[src/rtl/pc_unit.sv]
// Fetch-stage program counter with a configurable step, a trap vector and a
// circular return-address stack that reports overflow and underflow.
module pc_unit #(
    parameter int                  PC_WIDTH   = 16,
    parameter int                  PC_STEP    = 1,
    parameter logic [PC_WIDTH-1:0] RESET_ADDR = '0,
    parameter logic [PC_WIDTH-1:0] TRAP_ADDR  = PC_WIDTH'(16'h0010),
    parameter int                  RAS_DEPTH  = 4,
    localparam int                 CW         = $clog2(RAS_DEPTH + 1)
) (
    input  logic                clk,
    input  logic                rst_n,
    input  logic                run,
    input  logic                jump,
    input  logic                call,
    input  logic                ret,
    input  logic                trap,
    input  logic [PC_WIDTH-1:0] jump_address,
    output logic [PC_WIDTH-1:0] pc,
    output logic [CW-1:0]       ras_count,
    output logic                ras_empty,
    output logic                ras_full,
    output logic                ras_overflow,
    output logic                ras_underflow
);

    localparam int                  PW         = (RAS_DEPTH > 1) ? $clog2(RAS_DEPTH) : 1;
    localparam logic [PW-1:0]       TOP_LAST   = PW'(RAS_DEPTH - 1);
    localparam logic [CW-1:0]       COUNT_FULL = CW'(RAS_DEPTH);
    localparam logic [PC_WIDTH-1:0] STEP       = PC_WIDTH'(PC_STEP);

    logic [PC_WIDTH-1:0] pc_reg, pc_next;
    logic [PW-1:0]       top_reg, top_next;
    logic [CW-1:0]       count_reg, count_next;
    logic                overflow_reg, overflow_next;
    logic                underflow_reg, underflow_next;
    logic                push;
    logic [PC_WIDTH-1:0] seq_pc;
    logic [PC_WIDTH-1:0] top_entry;
    logic [PC_WIDTH-1:0] stack [RAS_DEPTH];

    function automatic logic [PW-1:0] ptr_inc(input logic [PW-1:0] p);
        return (p == TOP_LAST) ? '0 : p + 1'b1;
    endfunction

    function automatic logic [PW-1:0] ptr_dec(input logic [PW-1:0] p);
        return (p == '0) ? TOP_LAST : p - 1'b1;
    endfunction

    // Sequential address doubles as the pushed return address; wraps modulo 2^PC_WIDTH.
    assign seq_pc    = pc_reg + STEP;
    assign top_entry = stack[top_reg];

    always_comb begin
        pc_next        = pc_reg;
        top_next       = top_reg;
        count_next     = count_reg;
        overflow_next  = overflow_reg;
        underflow_next = underflow_reg;
        push           = 1'b0;
        if (trap) begin
            pc_next = TRAP_ADDR;
        end else if (run) begin
            if (ret) begin
                if (count_reg != '0) begin
                    pc_next    = top_entry;
                    top_next   = ptr_dec(top_reg);
                    count_next = count_reg - 1'b1;
                end else begin
                    pc_next        = seq_pc;
                    underflow_next = 1'b1;
                end
            end else if (call) begin
                pc_next  = jump_address;
                push     = 1'b1;
                // When full, the slot after the top is the oldest entry, so it is overwritten.
                top_next = ptr_inc(top_reg);
                if (count_reg == COUNT_FULL) begin
                    overflow_next = 1'b1;
                end else begin
                    count_next = count_reg + 1'b1;
                end
            end else if (jump) begin
                pc_next = jump_address;
            end else begin
                pc_next = seq_pc;
            end
        end
    end

    always_ff @(posedge clk or negedge rst_n) begin
        if (!rst_n) begin
            pc_reg        <= RESET_ADDR;
            top_reg       <= '0;
            count_reg     <= '0;
            overflow_reg  <= 1'b0;
            underflow_reg <= 1'b0;
        end else begin
            pc_reg        <= pc_next;
            top_reg       <= top_next;
            count_reg     <= count_next;
            overflow_reg  <= overflow_next;
            underflow_reg <= underflow_next;
        end
    end

    // Stack contents carry no reset; validity is tracked entirely by count_reg.
    always_ff @(posedge clk) begin
        if (push) begin
            stack[top_next] <= seq_pc;
        end
    end

    assign pc            = pc_reg;
    assign ras_count     = count_reg;
    assign ras_empty     = (count_reg == '0);
    assign ras_full      = (count_reg == COUNT_FULL);
    assign ras_overflow  = overflow_reg;
    assign ras_underflow = underflow_reg;

endmodule

[config.mk]
export PLATFORM = ihp-sg13g2
export DESIGN_NAME = pc_unit
export DESIGN_NICKNAME = d
export VERILOG_FILES = /design/src/rtl/pc_unit.sv
export SDC_FILE = /design/constraint.sdc
export NUM_CORES = 1
export LEC_CHECK = 0
export BUFFER_PORTS_ARGS = -buffer_cell sg13g2_buf_2
export CAP_MARGIN = 0
export CORE_AREA = 25 25 186 125
export CTS_CLUSTER_DIAMETER = 60
export DETAILED_ROUTE_END_ITERATION = 8
export DIE_AREA = 0 0 211 150
export PLACE_DENSITY_LB_ADDON = 0.05
export SLEW_MARGIN = 20
export SYNTH_ARGS = -nofsm -noshare
export SYNTH_HDL_FRONTEND = slang
export SYNTH_SLANG_ARGS = --single-unit
[constraint.sdc]
create_clock -name clk -period 1.3 [get_ports clk]
set_input_delay 0.195 -clock clk [delete_from_list [all_inputs] [get_ports clk]]
set_output_delay 0.195 -clock clk [all_outputs]
set_load 0.05 [all_outputs]
# Word level (Yosys, flattened, before mapping)
# Memory sizes are Yosys's and may differ from the RTL's.
# Index checks and enable logic that the tools add are counted.
# op_classes
eq_ne	4
n_bitwise	3
addsub	5
reduce_logical	8
muxes	23
# op_table
operator	n
16-bit 2-to-1 mux	6
16-bit by 1-bit adder with 16-bit output, second input constant	1
2-bit 2-to-1 mux	7
3-bit 2-to-1 mux	4
5-bit AND reduction	2
1-bit 2-to-1 mux	6
4-bit AND reduction	1
2-bit nonzero test	2
3-bit by 1-bit adder with 3-bit output, second input constant	1
3-bit == test, second input constant	1
3-bit logical NOT	1
1-bit NOT	3
3-bit nonzero test	1
3-bit by 1-bit subtractor with 3-bit output, second input constant	1
2-bit by 1-bit adder with 2-bit output, second input constant	1
2-bit == test, second input constant	1
2-bit logical NOT	1
2-bit by 1-bit inequality test with 1-bit output, second input constant	1
2-bit inequality test, second input constant	1
2-bit by 1-bit subtractor with 2-bit output, second input constant	1
# totals
ramBits	64
ff_bits	23
inputBits	23
n_memories	1
out_inout_bits	23
wordCells	49
# memory_table
name	words	word_bits	read_ports	rd_clocked_by_memory_dff	wr	line	text
stack	4	16	1	0	1	40	logic [PC_WIDTH-1:0] stack [RAS_DEPTH];

# Longest topological paths before layout
# Gate-level depths: netlist (run 1).
# logic_depth
depth_word	6
ltp_mapped	8
mapped_depth_nobuf	5

# Worst setup path after synthesis (run 1)
# OpenSTA, ideal clock, no wires.
# synth_timing
kind	register to register
start	register count_reg[0] (netlist: ras_count[0])
end	register pc_reg[10] (netlist: pc[10])
path_buffers	2
path_slack_ns	-0.211
synth_period_minus_slack_ns	1.511
path_stages_with_launch	8
arrival_time_ns	1.391
path_cell_list	dfrbpq_1 buf_2 nor3_2 nor2_2 buf_2 a221oi_1 o21ai_1 nor2b_1
# synth_via
elab_chain_len	5
# synth_lines
element	line	text
start: declaration	34	logic [CW-1:0] count_reg, count_next;
start signal: assignment	101	count_reg <= count_next;
3-bit nonzero test	65	if (count_reg != '0) begin
16-bit 2-to-1 mux	65	
16-bit 2-to-1 mux	64	if (ret) begin
16-bit 2-to-1 mux	63	end else if (run) begin
16-bit 2-to-1 mux	61	if (trap) begin
end signal: assignment	99	pc_reg <= pc_next;
end: declaration	32	logic [PC_WIDTH-1:0] pc_reg, pc_next;
# Every way passes these cells. The select of a mux whose other input is x is not followed.
# A chain may end at the register's enable or synchronous reset.

# Final worst setup path (run 1)
# layout_timing
start	register pc_reg[7] (netlist: pc[7])
end	memory stack[0][13]
# layout_via
elab_chain_len	1
# layout_lines
element	line	text
16-bit by 1-bit adder with 16-bit output	51	assign seq_pc = pc_reg + STEP;
end: declaration	40	
# Every way passes these cells.

==> results.yml, run 1 <==
detailed_routing:
  routed_wl_um: 17320
  drtIter0Drc: 273
  metal3_length_um: 7970
  wl_metal4_um: 464
  num_vias: 3816
  drc: 0
  final_antenna_net_count: 0
  firstDrtPassIters: 4
  drt-metal2-wl_um: 8870
  wl_per_cell_um: 27.79
  vias_per_cell: 6.125
  highest_layer: "Metal5"
worst_setup_path:
  crit_slowest_cell: "dfrbpq_1"
  path_common_cell: "buf_2"
  arrival_ns: 1.42
  cp.required_ns: 1.47
  cp_top_family: "simple AND/OR/NAND/NOR gates"
  crit_fanout: 5
  cp-end-kind: "flop"
  critPathKind: "reg -> reg"
  crit_chain: "nand4_1 > buf_2 > buf_1 > nor4_1 > xnor2_1 > buf_2 > o21ai_1"
  crit_buf_inv: 3
  startpoint_type: "flop"
  slowest_delay_ns: 0.24
clocking:
  cts.clk_slew.worst_paths_ns: 0.03
  cts.sinks: 87
  insertion_delay_ns: 0.30
  cts_tree: "done"
  htree_levels: 4
  cts_root_buf: "buf_8"
  cts_buffer_depth: 2
  cts_hold_buf: 0
  cts_made_buffers: 17
sta:
  setup-tns-final_ns: 0
  drv_fanout: 1
  slew_violations: 0
  setup_viol_count_final: 0
  slew_headroom_pct: 86.76
  fin_skew_ns: 0.006565
  worst_pin_slew_ns: 0.3320
  hold_viol: 0
  whs_ns: 0.1547
  rsz0062_at_grt: "true"
  finalCriticalPeriod_ns: 1.251
  fmax_mhz: 799.6
  finalCritPeriodShare_pct: 96.20
floorplan:
  taps: 0
  die_h_um: 150
  dieArea_mm2: 0.03165
  die_w_um: 211
  coreArea_mm2: 0.01576
  rows: 26
  start_util_pct: 51.50
  ios: 46
synthesis:
  yosys.area.top_type: "dfrbpq_1"
  synth_area_mm2: 0.008114
  ys_types: 33
  ys_seq_elements: 87
  synth_warnings: 1
  ys_seq_area_share_pct: 52.53
  yosys-top-cells-area: "dfrbpq_1 53%, o21ai_1 8.2%, mux4_1 7.5%"
  synth_flop_cell: "dfrbpq_1"
  synthCells: 445
  yosysTopAreaCellShare_pct: 52.53
  avgSynthCellArea_um2: 18.23
status:
  violations: "max-fanout violations"
  status: "finished, violations left"
place:
  placed_cell_area_mm2: 0.009239
  dp_hpwl_um: 13340
  port_buffers: 45
  gp_congestion: 0.5181
cells_and_area:
  layout.nets: 633
  layout_common_cells: "79 x dfrbpq_1, 73 x o21ai_1, 69 x buf_2"
  utilization_pct: 64.49
  drive_gt1_share_pct: 17.82
  area_growth_pct: 25.22
  largest_register_ffs: 64
  layout.cells.most_common: "dfrbpq_1"
  fillers: 786
  antenna_cells: 0
  stdcell_area_mm2: 0.01016
flow_run:
  maxCapViolCount: 0
global_route:
  antenna_found_initial: 0
  grt_pass1_wl_um: 26980
  grt_usage_pct: 7.493
  grt_max_degree: 17
  grt_pass1_vias: 3926
  overflow: 0
power_and_ir_drop:
  ir_drop_mv: 11.43
  power_density_mw_per_mm2: 1013
  p_leak_nw: 413.7
min_path:
  hold_path.class: "in -> reg"
## kinds of logic after synthesis
kind of cell / count (synthesis) / share of synthesized area (%)
buffers and inverters: 56 / 6.015
AO/OA/AOI/OAI: 124 / 15.29
AND/OR/NAND/NOR: 141 / 14.85
other: 1 / 0.08945
flip-flops: 87 / 52.53
XOR/XNOR: 17 / 3.041
multiplexers: 19 / 8.184
## synthesized netlist by cell type (3+ instances only)
library cell	instances
mux2_1	3
nor2_1	25
buf_1	21
nand3_1	8
a22oi_1	5
nor4_1	5
mux4_1	16
nor2b_1	6
nor3_1	5
dfrbpq_1	87
buf_2	14
nand2_1	59
nand2b_1	8
inv_1	17
o21ai_1	73
or2_1	5
a21o_1	7
a221oi_1	15
a21oi_1	24
buf_8	3
xor2_1	9
xnor2_1	8
nand4_1	7
## worst min-delay path, delay by kind of cell
kind,cells,cell delay (ns)
AOI/OAI and AO/OA,2,0.15
buffers and inverters,1,0.06
## final timing paths
kind / slack, ns / endpoint / startpoint / depth (start not counted)
max in group asynchronous: 0.81 / pc[15]$_DFFE_PN0P_ / rst_n / 2
hold / removal: 0.15 / pc[8]$_DFFE_PN0P_ / jump_address[8] / 3
hold reg to reg: 0.28 / stack[3][3]$_DFFE_PP_ / stack[3][3]$_DFFE_PP_ / 2
setup / recovery: 0.05 / stack[0][13]$_DFFE_PP_ / pc[7]$_DFFE_PN0P_ / 7
setup reg to reg: 0.05 / stack[0][13]$_DFFE_PP_ / pc[7]$_DFFE_PN0P_ / 7
min in group asynchronous: 0.18 / top_reg[0]$_DFF_PN0_ / rst_n / 1
## power breakdown
| part | switching, W | internal, W | total (W) |
|---|---|---|---|
| clock network | 0.000874 | 0.00191 | 0.00279 |
| logic | 0.00120 | 0.00113 | 0.00233 |
| registers | 0.000341 | 0.00483 | 0.00517 |
| total | 0.00241 | 0.00788 | 0.0103 |
## through the flow
| step | total power (W) | cells | setup slack (ns) |
|---|---|---|---|
| after CTS | 0.01032 | 619 | 0.01550 |
| final | 0.01029 | 623 | 0.04934 |
| after detailed placement | 0.007508 | 587 | 0.007132 |
| after global routing | 0.01072 | 623 | -0.04614 |
| after floorplan | 0.006883 | 508 | -0.1165 |
| after global placement | 0.007456 | 587 | 0.03204 |
## what timing repair did
item                       CTS  global route
resized for setup            1            10
setup endpoints to repair    1            21
setup buffers                0             4
pin swaps                    0             7
## area by class of cell
cell class	count	area [µm²]	share of cell area [%]
timing repair buffer	122	1110	10.93
clock inverter	9	48.99	0.4821
multi-input combinational	301	3375	33.21
inverter	17	92.53	0.9107
clock buffer	23	792.9	7.804
tie	64	464.5	4.571
sequential	87	4277	42.09
## routing by layer
metal	vias to the layer above	track usage (%)
Metal1	1933	-
Metal2	1768	18.42
Metal3	111	12.31
Metal4	4	0
Metal5	-	0
Power figures use the tool's default switching activity.
==> run 2: changes to the inputs <==
- CORE_AREA: 25 25 186 125 -> 25 25 178 120
- DIE_AREA: 0 0 211 150 -> 0 0 203 145
- SKIP_LAST_GASP: default -> 1
- clock period: 1.3 -> 1.4 ns (I/O delays scaled with it)
==> run 2 against run 1 <==
The flow still finishes with violations (max-fanout violations). Sequential share of layout area grew 0.44 points. Combinational power decreased by 8.6%. Clock power decreased by 9.7%. Count of clock-buffer cells in the layout fell by 6. Worst hold slack worse by 0.0054 ns. Utilization up 8.2 points. Die area down 7.0%. Register-to-register slack about the same. Design area is 1.2% lower. Largest cell class unchanged. Largest power group unchanged.
==> results.yml, run 2 (same netlist as run 1, synthesis figures left out) <==
place:
  gp_congestion: 0.5149
  dpl_worst_slack_ns: 0.07166
  dp_hpwl_um: 13470
  place_inst: 584
  port_buffers: 45
detailed_routing:
  drc: 0
  final_antenna_net_count: 0
  wl_per_cell_um: 27.96
  num_vias: 3745
  drtIter0Drc: 247
  vias_per_cell: 6.099
  firstDrtPassIters: 4
  routed_wl_um: 17170
cells_and_area:
  layout.cells.most_common: "dfrbpq_1"
  layout.nets: 630
  drive_gt1_share_pct: 14.50
  stdcell_count: 614
  multi_input_area_mm2: 0.003371
  layout_common_cells: "83 x dfrbpq_1, 73 x o21ai_1, 64 x tiehi"
  largest_register_ffs: 64
  area_growth_pct: 23.70
  final-seq-area_mm2: 0.004269
  fillers: 640
  antenna_cells: 0
status:
  violations: "max-fanout violations"
  status: "finished, violations left"
sta:
  slew_violations: 0
  fmax_mhz: 747.5
  finalCritPeriodShare_pct: 95.56
  fin_skew_ns: 0.006609
  timing.final.ws_setup_ns: 0.06219
  drv_fanout: 1
  finalCriticalPeriod_ns: 1.338
  worst_pin_slew_ns: 0.3630
  hold_viol: 0
  rsz0062_at_grt: "false"
  slew_headroom_pct: 85.52
  setup_viol_count_final: 0
floorplan:
  die_h_um: 145
  coreArea_mm2: 0.01380
  die_w_um: 203
  ios: 46
  taps: 0
  start_util_pct: 58.78
  rows: 24
  dieArea_mm2: 0.02944
global_route:
  antenna_found_initial: 0
  grt_pass1_vias: 3931
  grt_pass1_wl_um: 26780
  overflow: 0
  grt_max_degree: 17
  grt_usage_pct: 7.895
clocking:
  htree_levels: 4
  cts_made_buffers: 17
  insertion_delay_ns: 0.30
  cts_root_buf: "buf_8"
  cts.sinks: 87
  cts.clk_slew.worst_paths_ns: 0.03
  cts_buffer_depth: 2
  cts_tree: "done"
power_and_ir_drop:
  internal_power_w: 0.007263
  ir_drop_mv: 10.32
  switching_share_pct: 23.42
  p_switching_w: 0.002221
  pwr-share-seq_pct: 50.9
  power_frac_comb_pct: 22.5
  p_clk_share_pct: 26.6
  power_density_mw_per_mm2: 944.9
  p_leak_nw: 298.0
flow_run:
  maxCapViolCount: 0
min_path:
  hold_path.class: "in -> async"
worst_setup_path:
  critPathKind: "reg -> reg"
  crit_fanout: 7
  startpoint_type: "flop"
  cp-end-kind: "flop"
  cp.required_ns: 1.57
  arrival_ns: 1.51
## run 2: metal layers
layer   global-route usage [%]  wire length (µm)  share of wire, %  vias up
Metal4                       0               282               1.6        0
Metal3                   13.18              7823                46       75
Metal5                       0                 0                 0        -
Metal1                       -                 -                 -     1924
Metal2                   19.02              9065                53     1746
## run 2: path summary, 6_finish.rpt
kind	start	end	slack, ns	cells after the start
setup reg to reg	pc[2]$_DFFE_PN0P_	stack[1][12]$_DFFE_PP_	0.06	5
min in group clk	jump_address[8]	pc[8]$_DFFE_PN0P_	0.16	3
setup / recovery	pc[2]$_DFFE_PN0P_	stack[1][12]$_DFFE_PP_	0.06	5
hold reg to reg	stack[0][0]$_DFFE_PP_	stack[0][0]$_DFFE_PP_	0.28	2
max in group asynchronous	rst_n	top_reg[0]$_DFF_PN0_	0.83	3
hold / removal	rst_n	ras_count[2]$_DFFE_PN0P_	0.15	1
## run 2: power groups by stage
stage / sequential, W / clock [W] / combinational (W)
3_3_place_gp: 0.00483 / 0 / 0.00207
4_1_cts: 0.00483 / 0.00255 / 0.00213
2_1_floorplan: 0.00488 / 0 / 0.00151
5_1_grt: 0.00491 / 0.00266 / 0.00231
6_report: 0.00483 / 0.00252 / 0.00213
3_5_place_dp: 0.00486 / 0 / 0.00211
## run 2: area by class of cell
type	count	area share, %
Sequential cell	87	42.53
Multi-Input combinational cell	301	33.59
Clock buffer	17	7.466
Tie cell	64	4.628
Clock inverter	9	0.4881
Inverter	17	0.9219
Timing Repair Buffer	119	10.38
## run 2: critical path, stage by stage (launching register included)
cell and delay, ns:
dfrbpq_1 0.21, and4_1 0.31, nand3_1 0.15, or3_1 0.22
xor2_1 0.22, a21oi_1 0.11
## run 2: through the flow
step | total power (W) | setup TNS, ns | utilization, % | hold WS (ns) | cell area [µm²]
floorplan | 0.006386 | -0.04565 | - | 0.2623 | 8626
global placement | 0.006897 | 0 | 66.54 | 0.2708 | 9184
detailed placement | 0.006969 | 0 | 66.54 | 0.2777 | 9184
CTS | 0.009512 | 0 | 72.32 | 0.1441 | 9983
global route | 0.009870 | 0 | 72.71 | 0.1488 | 10040
finish | 0.009484 | 0 | 72.71 | 0.1493 | 10040
## run 2: repair_timing
item | CTS | global route
resized for setup | 0 | 3
hold buffers | 0 | 0
endpoints found under the setup margin | 0 | 9
setup buffers | 0 | 4
hold endpoints to repair | 0 | 0
==> run 3: changes to the inputs <==
- CORE_AREA: 25 25 178 120 -> 18 18 171 113
- DIE_AREA: 0 0 203 145 -> 0 0 189 131
- HOLD_SLACK_MARGIN: default -> 0.03
==> run 3 against run 2 <==
The run still ends with max-fanout violations unresolved. Design area down 0.36%. Setup slack better by 0.0043 ns. Critical path depth up 2. Largest cell class unchanged. Highest routed layer unchanged.
==> results.yml, run 3 (same netlist as run 1, synthesis figures left out) <==
status:
  status: "finished, violations left"
  violations: "max-fanout violations"
cells_and_area:
  largest_register_ffs: 64
  stdcell_count: 614
  layout.cells.most_common: "dfrbpq_1"
  layout.nets: 630
  utilization_pct: 72.22
  drive_gt1_share_pct: 15.80
  area_growth_pct: 23.26
  layout_common_cells: "83 x dfrbpq_1, 73 x o21ai_1, 67 x buf_2"
  antenna_cells: 0
  stdcell_area_mm2: 0.01000
sta:
  timing.final.ws_setup_ns: 0.06648
  setup_viol_count_final: 0
  slew_headroom_pct: 84.70
  setup-tns-final_ns: 0
  drv_fanout: 1
  fmax_mhz: 749.9
  finalCriticalPeriod_ns: 1.334
  fin_skew_ns: 0.01545
  slew_violations: 0
  worst_pin_slew_ns: 0.3838
  finalCritPeriodShare_pct: 95.25
  hold_viol: 0
floorplan:
  start_util_pct: 58.60
  die_w_um: 189
  ios: 46
  die_h_um: 131
  dieArea_mm2: 0.02476
  coreArea_mm2: 0.01385
  taps: 0
  rows: 24
clocking:
  cts_buffer_depth: 2
  cts_made_buffers: 17
  cts_tree: "done"
  cts_root_buf: "buf_8"
  htree_levels: 4
  cts.sinks: 87
  cts.clk_slew.worst_paths_ns: 0.03
  insertion_delay_ns: 0.31
detailed_routing:
  firstDrtPassIters: 4
  routed_wl_um: 16630
  drtIter0Drc: 227
  wl_per_cell_um: 27.08
  drc: 0
  num_vias: 3781
  final_antenna_net_count: 0
  vias_per_cell: 6.158
power_and_ir_drop:
  ir_drop_mv: 18.59
  power_density_mw_per_mm2: 941.6
  switching_share_pct: 23.41
  pwr-share-seq_pct: 51.1
  p_switching_w: 0.002204
  internal_power_w: 0.007212
  power_frac_comb_pct: 22.1
  p_leak_nw: 307.2
  p_clk_share_pct: 26.9
worst_setup_path:
  crit_chain: "buf_1 > nand4_1 > buf_2 > nor4_1 > xnor2_1 > buf_1 > o21ai_1"
  crit_cells: 7
  crit_slowest_cell: "nor4_1"
  cp_top_family: "buffers and inverters"
  startpoint_type: "flop"
  crit_fanout: 5
  arrival_ns: 1.50
  path_common_cell: "buf_1"
  critPathKind: "reg -> reg"
  cp-end-kind: "flop"
  crit_buf_inv: 3
  cp.required_ns: 1.57
  slowest_delay_ns: 0.22
  rr_worst_depth: 7
global_route:
  overflow: 0
  grt_pass1_wl_um: 25440
  grt_pass1_vias: 3906
  grt_max_degree: 17
  antenna_found_initial: 0
  grt_usage_pct: 8.993
place:
  gp_congestion: 0.5044
  place_inst: 582
  port_buffers: 45
  dpl_worst_slack_ns: 0.08595
  placed_cell_area_mm2: 0.009136
  dp_hpwl_um: 12590
flow_run:
  maxCapViolCount: 0
min_path:
  hold_path.class: "in -> async"
-- run 3: cell count changes in the layout (fill, tap and decap cells not counted) --
| cell | change |
|---|---|
| and4_1 | -1 |
| and4_2 | +1 |
| buf_1 | -8 |
| buf_2 | +12 |
| buf_4 | -1 |
| buf_8 | -3 |
| nor2_1 | +1 |
| nor2_2 | -1 |
-- run 3: final timing paths --
| check | start | endpoint | slack [ns] |
|---|---|---|---|
| worst max-delay path | pc[2]$_DFFE_PN0P_ | stack[0][14]$_DFFE_PP_ | 0.07 |
| worst min-delay path | rst_n | pc[8]$_DFFE_PN0P_ | 0.12 |
| worst max register to register | pc[2]$_DFFE_PN0P_ | stack[0][14]$_DFFE_PP_ | 0.07 |
| worst min register to register | stack[2][2]$_DFFE_PP_ | stack[2][2]$_DFFE_PP_ | 0.28 |
| max in group asynchronous | rst_n | pc[13]$_DFFE_PN0P_ | 0.99 |
| min in group clk | ret | ras_underflow$_DFFE_PN0P_ | 0.14 |
-- run 3: worst register-to-register path, delay by kind of cell (launching register included) --
kind | cells | stage delay (ns)
xor+xnor | 1 | 0.15
simple gates | 2 | 0.36
buf+inv | 3 | 0.41
compound gates | 1 | 0.09
flops | 1 | 0.18
-- run 3: per-layer routing --
layer	up-vias	wire length [µm]	track usage (%)
Metal5	-	0	0
Metal2	1766	8544	21.26
Metal4	0	477	0
Metal3	94	7605	15.38
Metal1	1921	-	-
-- run 3: cell type report --
class / instances / area (µm²)
flip-flops and latches: 87 / 4269
clock buffers: 17 / 749.3
multi-input cells: 301 / 3369
clock inverters: 9 / 48.99
fillers: 624 / 3847
tie cells: 64 / 464.5
inverters: 17 / 92.53
repair buffers: 119 / 1007
-- run 3: stage by stage --
step / power [W] / hold WS [ns]
final: 0.009417 / 0.1170
after global routing: 0.009774 / 0.1177
after CTS: 0.009431 / 0.1111
after detailed placement: 0.006882 / 0.2758
after global placement: 0.006822 / 0.2717
after floorplan: 0.006386 / 0.2623
-- run 3: timing repair --
item | 4_1_cts | 5_1_grt
setup buffers | 0 | 6
setup endpoints to repair | 0 | 25
hold buffers | 0 | 0
resized for setup | 0 | 5
-- run 3: power groups by stage --
stage	clock [W]	combinational (W)	sequential, W
after detailed placement	0	0.00204	0.00484
after global routing	0.00265	0.00225	0.00487
after global placement	0	0.00200	0.00482
after CTS	0.00255	0.00206	0.00481
final	0.00253	0.00208	0.00481
after floorplan	0	0.00151	0.00488
